### src/rtl/cdb_arbiter.sv
// Common data bus arbiter. The ALU and LS units each push completed results
// into a private FIFO. One FIFO head per cycle is picked round-robin and
// registered onto the broadcast bus. A mispredict flushes everything buffered.

// One FU result FIFO. Pushes are gated by ready, and both ops are gated by flush.
module cdb_fifo #(
  parameter int W      = 8,
  parameter int QDEPTH = 2
) (
  input  logic         clk,
  input  logic         rst,
  input  logic         flush,
  input  logic         push,
  input  logic [W-1:0] din,
  input  logic         pop,
  output logic [W-1:0] head,
  output logic         ready,
  output logic         nonempty
);
  localparam int PW = $clog2(QDEPTH);
  localparam int CW = $clog2(QDEPTH + 1);
  localparam logic [CW-1:0] FULL = CW'(QDEPTH);

  logic [W-1:0]  mem [QDEPTH];
  logic [CW-1:0] count;
  logic [PW-1:0] rd_ptr, wr_ptr;
  logic          do_push, do_pop;

  // A push while full is dropped. The pop is only honoured when the FIFO holds data.
  assign ready    = (count < FULL);
  assign nonempty = (count != '0);
  assign do_push  = push & ready & ~flush;
  assign do_pop   = pop & nonempty & ~flush;
  assign head     = mem[rd_ptr];

  // Occupancy and pointers. The pointers are log2(QDEPTH) bits wide, so they wrap on their own.
  always_ff @(posedge clk or posedge rst) begin
    if (rst) begin
      count  <= '0;
      rd_ptr <= '0;
      wr_ptr <= '0;
    end else if (flush) begin
      count  <= '0;
      rd_ptr <= '0;
      wr_ptr <= '0;
    end else begin
      if (do_push) wr_ptr <= wr_ptr + 1'b1;
      if (do_pop)  rd_ptr <= rd_ptr + 1'b1;
      count <= count + CW'(do_push) - CW'(do_pop);
    end
  end

  // Storage. It is not reset, because a reset empty FIFO never exposes stale data.
  always_ff @(posedge clk) begin
    if (do_push) mem[wr_ptr] <= din;
  end
endmodule

module cdb_arbiter #(
  parameter int GPR_SIZE     = 64,
  parameter int ROB_IDX_SIZE = 4,
  parameter int QDEPTH       = 2
) (
  input  logic                    in_clk,
  input  logic                    in_rst,
  input  logic                    in_rob_is_mispred,
  input  logic                    in_alu_valid,
  input  logic [GPR_SIZE-1:0]     in_alu_value,
  input  logic [ROB_IDX_SIZE-1:0] in_alu_rob_index,
  input  logic                    in_alu_set_nzcv,
  input  logic [3:0]              in_alu_nzcv,
  output logic                    out_alu_ready,
  input  logic                    in_ls_valid,
  input  logic [GPR_SIZE-1:0]     in_ls_value,
  input  logic [ROB_IDX_SIZE-1:0] in_ls_rob_index,
  input  logic                    in_ls_set_nzcv,
  input  logic [3:0]              in_ls_nzcv,
  output logic                    out_ls_ready,
  output logic                    out_cdb_done,
  output logic [ROB_IDX_SIZE-1:0] out_cdb_index,
  output logic [GPR_SIZE-1:0]     out_cdb_value,
  output logic                    out_cdb_set_nzcv,
  output logic [3:0]              out_cdb_nzcv,
  output logic                    out_cdb_src
);
  localparam int NUM_FU = 2;  // lane 0 = ALU, lane 1 = LS

  typedef struct packed {
    logic                    set_nzcv;
    logic [3:0]              nzcv;
    logic [ROB_IDX_SIZE-1:0] idx;
    logic [GPR_SIZE-1:0]     value;
  } rec_t;

  rec_t [NUM_FU-1:0] rec_in, head;
  logic [NUM_FU-1:0] push, pop, ready, nonempty;
  logic              gnt, sel, last_grant;

  assign rec_in[0] = '{in_alu_set_nzcv, in_alu_nzcv, in_alu_rob_index, in_alu_value};
  assign rec_in[1] = '{in_ls_set_nzcv, in_ls_nzcv, in_ls_rob_index, in_ls_value};
  assign push      = {in_ls_valid, in_alu_valid};
  assign out_alu_ready = ready[0];
  assign out_ls_ready  = ready[1];

  for (genvar g = 0; g < NUM_FU; g++) begin : g_fu
    cdb_fifo #(.W($bits(rec_t)), .QDEPTH(QDEPTH)) u_fifo (
      .clk      (in_clk),
      .rst      (in_rst),
      .flush    (in_rob_is_mispred),
      .push     (push[g]),
      .din      (rec_in[g]),
      .pop      (pop[g]),
      .head     (head[g]),
      .ready    (ready[g]),
      .nonempty (nonempty[g])
    );
  end

  // Round-robin pick. On a tie the FU that did not win last goes next.
  always_comb begin
    gnt = 1'b0;
    sel = 1'b0;
    if (nonempty[0] && nonempty[1]) begin
      gnt = 1'b1;
      sel = ~last_grant;
    end else if (nonempty[0]) begin
      gnt = 1'b1;
      sel = 1'b0;
    end else if (nonempty[1]) begin
      gnt = 1'b1;
      sel = 1'b1;
    end
  end

  assign pop = gnt ? (sel ? 2'b10 : 2'b01) : 2'b00;

  // Registered broadcast. Data holds when idle, and a flush kills done but keeps the grant history.
  always_ff @(posedge in_clk or posedge in_rst) begin
    if (in_rst) begin
      out_cdb_done     <= 1'b0;
      out_cdb_index    <= '0;
      out_cdb_value    <= '0;
      out_cdb_set_nzcv <= 1'b0;
      out_cdb_nzcv     <= '0;
      out_cdb_src      <= 1'b0;
      last_grant       <= 1'b1;
    end else if (in_rob_is_mispred) begin
      out_cdb_done <= 1'b0;
    end else if (gnt) begin
      out_cdb_done     <= 1'b1;
      out_cdb_index    <= head[sel].idx;
      out_cdb_value    <= head[sel].value;
      out_cdb_set_nzcv <= head[sel].set_nzcv;
      out_cdb_nzcv     <= head[sel].nzcv;
      out_cdb_src      <= sel;
      last_grant       <= sel;
    end else begin
      out_cdb_done <= 1'b0;
    end
  end
endmodule
### config.mk
export PLATFORM = ihp-sg13g2
export DESIGN_NAME = cdb_arbiter
export DESIGN_NICKNAME = d
export VERILOG_FILES = /design/src/rtl/cdb_arbiter.sv
export SDC_FILE = /design/constraint.sdc
export NUM_CORES = 1
export LEC_CHECK = 0
export ABC_AREA = 1
export BUFFER_PORTS_ARGS = -buffer_cell sg13g2_buf_1
export CAP_MARGIN = 10
export CORE_ASPECT_RATIO = 1.2
export CORE_MARGIN = 22
export CORE_UTILIZATION = 62
export DETAILED_ROUTE_END_ITERATION = 16
export GPL_TIMING_DRIVEN = 0
export PLACE_DENSITY = 0.89
export SETUP_SLACK_MARGIN = 0.05
export SLEW_MARGIN = 20
export SYNTH_ARGS = -nofsm -noshare
export SYNTH_HDL_FRONTEND = slang
export SYNTH_SLANG_ARGS = --single-unit
### constraint.sdc
create_clock -name in_clk -period 3.3 [get_ports in_clk]
set_input_delay 0.66 -clock in_clk [delete_from_list [all_inputs] [get_ports in_clk]]
set_output_delay 0.66 -clock in_clk [all_outputs]
set_load 0.01 [all_outputs]
==> flow_summary.json, run 1 <==
{
  "status": "finished, final reports clean",
  "worst_pin_slew_ps": 698,
  "cts-root-buf": "buf_8",
  "coreArea_um2": 50900,
  "critPathMaxStageDelay_ps": 530,
  "cts.clk_slew.worst_paths_ps": 30,
  "place.gp.congestion": 0.544,
  "postSynthAreaPerCell_um2": 16.4,
  "cp.buffers_inverters": 6,
  "grt_max_degree": 9,
  "dpl_cell_area_um2": 36900,
  "dp.cells": 2613,
  "syn_area_um2": 32100,
  "max-vdd-ir-drop_mv": 23.2,
  "antenna-diode-count": 0,
  "crit_family": "buffers and inverters",
  "ys_seq_elements": 376,
  "wl_per_cell_um": 30.6,
  "ant_nets": 0,
  "tapCellCount": 0,
  "drt-initial-drc-count": 1384,
  "critical_path_class": "in -> reg",
  "fin_tns_setup_ps": 0,
  "crit_slowest_cell": "buf_1",
  "p_total_uw": 17400,
  "startpoint": "in_alu_valid",
  "drive_above_1_share": 0.0734,
  "holdPathStages": 2,
  "die-height_um": 293,
  "rr_worst_depth": 10,
  "fin_nets": 2822,
  "r2r-start": "g_fu[0].u_fifo.count[1]",
  "cap_violations": 0,
  "vias_per_cell": 5.99,
  "cts_setup_buffers": 0,
  "design_area_um2": 39300,
  "mostFrequentLayoutCells": "nand2_1 (451), o21ai_1 (428), dfrbpq_1 (376), buf_1 (375), tiehi (292)",
  "min_from": "g_fu[1].u_fifo.mem[1][20]",
  "drt_pass1_iterations": 5,
  "setup_viol": 0,
  "crit_chain": "buf_1 -> and3_1 -> buf_8 -> nand2_2 -> buf_16 -> buf_1 -> buf_16 -> buf_1 -> nand2_1 -> o21ai_1",
  "wirelength_um": 81800,
  "clockBufferDepth": 3,
  "drc_errors": 0,
  "hpwl_um": 65200,
  "cts_resized": 0,
  "period_minus_slack_ps": 2120,
  "crit_top_cell": "buf_1",
  "die_w_um": 252,
  "p_leak_uw": 1.01,
  "cp.depth": 10,
  "cp.required_ps": 3480,
  "cp_data_arrival_time_ps": 2300,
  "hold_path.class": "reg -> reg",
  "maxSlewViolCount": 0,
  "fp-row-count": 65,
  "grt_pass1_wl_um": 119000,
  "clkLatencyLatePin_ps": 320,
  "end_kind": "register",
  "max_freq_mhz": 472,
  "relSlewSlack": 0.722,
  "drv_fanout": 0,
  "rsz0062_at_grt": "false",
  "finalHoldViolCount": 0,
  "fin_crit_sh": 0.642,
  "crit_path_start_kind": "primary input",
  "num_io_pins": 228,
  "dr_total_vias": 15989,
  "area.growth.synth_to_final_pct": 22.3,
  "synth_cell_types": 23,
  "final_cell_count_no_fill": 2670,
  "powerDensity_nw_per_um2": 443,
  "initial_core_util": 0.631,
  "antenna_found_initial": 0,
  "grt_pass1_vias": 15434,
  "port_buffers": 226,
  "cts_hold_buf": 0,
  "yosysWarnings": 1,
  "cts-htree-levels": 3,
  "clock_skew_ps": 6.87,
  "syn_inst": 1954,
  "synth_seq_area_share": 0.573,
  "crit_fanout": 8,
  "cts_tree": "done",
  "grt_usage": 0.144,
  "overflow": 0,
  "mostFrequentLayoutCell": "nand2_1",
  "fp.dieArea_um2": 73900,
  "numCtsBuffers": 56,
  "clock_sinks": 376
}
## state kept, by name, indices dropped and copies added, names as in the netlist
signal,flops
g_fu.u_fifo.mem,292
out_cdb_value,64
g_fu.u_fifo.count,4
out_cdb_index,4
out_cdb_nzcv,4
g_fu.u_fifo.rd_ptr,2
g_fu.u_fifo.wr_ptr,2
last_grant,1
out_cdb_done,1
out_cdb_set_nzcv,1
out_cdb_src,1
## layout make-up
type	instances	area, um^2
buffer	135	2230
clock buffer	57	2390
fill	2107	11600
inverter	230	1280
multi-input combinational	1212	10200
sequential	376	18400
tie	292	2120
timing repair buffer	368	2670
## kinds of logic (layout without fill, tap and decap cells)
kind of cell,count (synthesis),in the layout,share of synthesized area
flops,376,376,0.573
compound gates,521,521,0.147
simple gates,691,691,0.170
other cells,1,292,0.000226
buf+inv,365,790,0.109
## synthesized netlist by cell type, drive strengths merged
cell type	count	share of area
a21oi	93	0.026
and3	1	0.00040
buf	135	0.069
dfrbpq	376	0.57
inv	230	0.040
nand2	455	0.10
nand2b	58	0.017
nand3	80	0.023
nor2	4	0.0010
nor2b	93	0.026
o21ai	428	0.12
tiehi	1	0.00023
## where the power goes
group          internal, uW  switching, uW
combinational          1740           2680
sequential             8730            624
clock                  2300           1310
total                 12800           4620
## through the flow
| stage | utilization | hold WS, ps | setup slack, ps |
|---|---|---|---|
| after floorplan | - | 264 | 977 |
| after global placement | 0.704 | 273 | 265 |
| after detailed placement | 0.724 | 278 | 915 |
| after CTS | 0.771 | 287 | 1220 |
| after global routing | 0.771 | 301 | 1130 |
| final | 0.771 | 288 | 1180 |
## tightest hold or removal path, cell delays in order, from the launching register on
cell      delay (ps)
dfrbpq_1         170
nand2_1           40
o21ai_1           40
## final timing paths
path	to	slack, ps
max	g_fu[0].u_fifo.mem[0][41]	1180
min reg2reg	g_fu[1].u_fifo.mem[1][20]	290
min in group asynchronous	out_cdb_value[62]	890
min	g_fu[1].u_fifo.mem[1][20]	290
max in group asynchronous	out_cdb_value[44]	1700
max reg2reg	g_fu[0].u_fifo.mem[0][41]	1380
## layer usage
| metal | global-route usage | up-vias | wire length (um) |
|---|---|---|---|
| Metal5 | 0 | - | 80 |
| Metal4 | 0.0195 | 17 | 8020 |
| Metal3 | 0.205 | 903 | 33300 |
| Metal2 | 0.369 | 7384 | 40400 |
| Metal1 | - | 7685 | - |
(Power assumes the default switching activity.)
==> inputs of run 2 (changes only) <==
ABC_AREA = 0   (was 1)
CORE_UTILIZATION = 52   (was 62)
PLACE_DENSITY = 0.8   (was 0.89)
clock period = 1.7 ns   (was 3.3 ns; I/O delays follow)
==> flow_summary.json, run 2 <==
{
  "antenna-diode-count": 0,
  "die_w_um": 268,
  "finalHoldViolCount": 0,
  "powerDensity_nw_per_um2": 895,
  "cts-root-buf": "buf_8",
  "drt-initial-drc-count": 570,
  "fp-row-count": 70,
  "rr_worst_depth": 8,
  "period_minus_slack_ps": 1550,
  "drc_errors": 0,
  "cp.required_ps": 1880,
  "end_kind": "register",
  "maxSlewViolCount": 0,
  "dp_slack_ps": -323,
  "die-height_um": 313,
  "cts_hold_buf": 0,
  "overflow": 0,
  "yosysMostFrequentCell": "dfrbpq_1",
  "numCtsBuffers": 56,
  "crit_fanout": 8,
  "wl_per_cell_um": 34.4,
  "mostFrequentLayoutCells": "dfrbpq_1 (376), mux2_1 (360), buf_1 (301), tiehi (292), a21oi_1 (127)",
  "r2r-start": "g_fu[0].u_fifo.count[0]",
  "crit_path_start_kind": "register",
  "drv_fanout": 0,
  "p_leak_uw": 1.60,
  "yosysWarnings": 1,
  "post-route-util": 0.647,
  "cts.clk_slew.worst_paths_ps": 30,
  "hold_path.class": "in -> reg",
  "rsz0062_at_grt": "false",
  "synthFlopType": "dfrbpq_1",
  "coreArea_um2": 59200,
  "tapCellCount": 0,
  "grt_usage": 0.107,
  "clock_sinks": 376,
  "antenna_found_initial": 0,
  "r2r-end": "out_cdb_value[63]",
  "ys_seq_elements": 376,
  "cap_violations": 0,
  "worst_pin_slew_ps": 350,
  "cts-htree-levels": 3,
  "yosys.area.top_type": "dfrbpq_1",
  "syn_area_um2": 31300,
  "fp.dieArea_um2": 83900,
  "vias_per_cell": 5.76,
  "synth_top_area_frac": 0.588,
  "holdPathStages": 2,
  "synth_cell_types": 27,
  "largest_reg_flops": 292,
  "ant_nets": 0,
  "mostFrequentLayoutCell": "dfrbpq_1",
  "synth_seq_area_share": 0.588,
  "dr_total_vias": 11514,
  "grt_pass1_wl_um": 101000,
  "num_io_pins": 228,
  "drt_pass1_iterations": 5,
  "max_freq_mhz": 645,
  "rrSetupSlack_ps": 150,
  "relSlewSlack": 0.861,
  "port_buffers": 226,
  "fillers": 2758,
  "min_from": "in_ls_rob_index[1]",
  "grt_max_degree": 9,
  "grt_pass1_vias": 12275,
  "clockBufferDepth": 3,
  "postSynthAreaPerCell_um2": 23.7,
  "drive_above_1_share": 0.0966,
  "max-vdd-ir-drop_mv": 12.2,
  "seqCellArea_um2": 18400,
  "fin_crit_sh": 0.913,
  "synth_commonest_cells": "dfrbpq_1 (376), mux2_1 (360), a21oi_1 (127)",
  "place.gp.congestion": 0.544,
  "whs_endpoint": "g_fu[1].u_fifo.mem[1][65]",
  "fin_tns_setup_ps": 0,
  "hpwl_um": 54900,
  "status": "finished, final reports clean",
  "clkLatencyLatePin_ps": 330,
  "synthTopCellsByArea": "dfrbpq_1 (59%), mux2_1 (21%), buf_8 (4.1%), a21oi_1 (3.7%), nor2b_1 (3.6%)",
  "setup_viol": 0,
  "critical_path_class": "reg -> reg",
  "syn_inst": 1321,
  "wirelength_um": 68800,
  "initial_core_util": 0.529,
  "largest-register": "g_fu.u_fifo.mem",
  "cts_tree": "done",
  "multi_input_area_um2": 10900,
  "fin_nets": 2150,
  "area.growth.synth_to_final_pct": 22.2,
  "p_total_uw": 34300,
  "reg_top3": "g_fu.u_fifo.mem: 292 flops, out_cdb_value: 64 flops",
  "clock_skew_ps": 11.7,
  "timing.final.ws_setup_ps": 148,
  "cp_data_arrival_time_ps": 1730
}
## run 2: cell count changes after synthesis, moves of 36 or more
cell,change
nand2_1,-377
mux2_1,+360
o21ai_1,-331
inv_1,-218
nand3_1,-80
buf_8,+36
## run 2: logic make-up (layout without fill, tap and decap cells)
kind of cell,after synthesis,after routing,synth area share
AOI/OAI and AO/OA,231,231,0.0677
xor gates and xnor gates,6,6,0.00278
buffers and inverters,103,489,0.0636
DFF,376,376,0.588
muxes,365,365,0.212
other,1,292,0.000232
and+or+nand+nor,239,239,0.0660
## run 2: repair_timing
action | in CTS | in global routing
gates resized for setup | 11 | 25
endpoints found under the setup margin | 240 | 200
gates cloned | 0 | 0
setup buffers | 0 | 0
## run 2: power by group
part	switching (uW)	internal (uW)
logic	4040	4930
registers	1280	17000
clock network	2520	4470
total	7830	26400
## run 2: per-layer routing
metal   global-route usage  vias to the layer above  wire length (um)
Metal5                   0                        -                 0
Metal4            0.000361                        0              1290
Metal3               0.166                      191             29900
Metal2               0.273                     5338             37600
Metal1                   -                     5985                 -
## run 2: stage by stage
| step | cell area, um^2 | hold slack, ps | cells |
|---|---|---|---|
| 4_1_cts | 38200 | 178 | 1998 |
| 6_report | 38300 | 210 | 1998 |
| 5_1_grt | 38300 | 158 | 1998 |
| 3_3_place_gp | 35100 | 270 | 1838 |
| 2_1_floorplan | 33400 | 287 | 1612 |
| 3_5_place_dp | 35800 | 274 | 1941 |
## run 2: how the worst max path moves through the flow
stage | slack [ps] | endpoint | from | depth (start not counted)
6_report | 150 | out_cdb_value[63] | g_fu[0].u_fifo.count[0] | 8
5_1_grt | 50 | out_cdb_value[51] | g_fu[0].u_fifo.count[1] | 9
4_1_cts | 60 | out_cdb_value[27] | g_fu[0].u_fifo.count[0] | 8
3_5_place_dp | -320 | g_fu[0].u_fifo.mem[1][65] | in_alu_valid | 8
3_3_place_gp | -150 | out_cdb_value[9] | in_rst | 2
2_1_floorplan | 420 | g_fu[0].u_fifo.count[0] | in_rst | 1
## run 2: layout make-up
cell class	instances	area share
Multi-Input combinational cell	841	0.285
Clock buffer	57	0.0624
Inverter	8	0.00118
Tie cell	292	0.0553
Timing Repair Buffer	329	0.0643
Sequential cell	376	0.481
Buffer	95	0.0509
## run 2: worst max-delay path, stage by stage (launching register included)
cell	delay, ps
dfrbpq_1	230
or2_1	130
a21o_2	140
buf_16	90
buf_4	170
buf_16	110
buf_1	220
mux2_1	220
o21ai_1	100
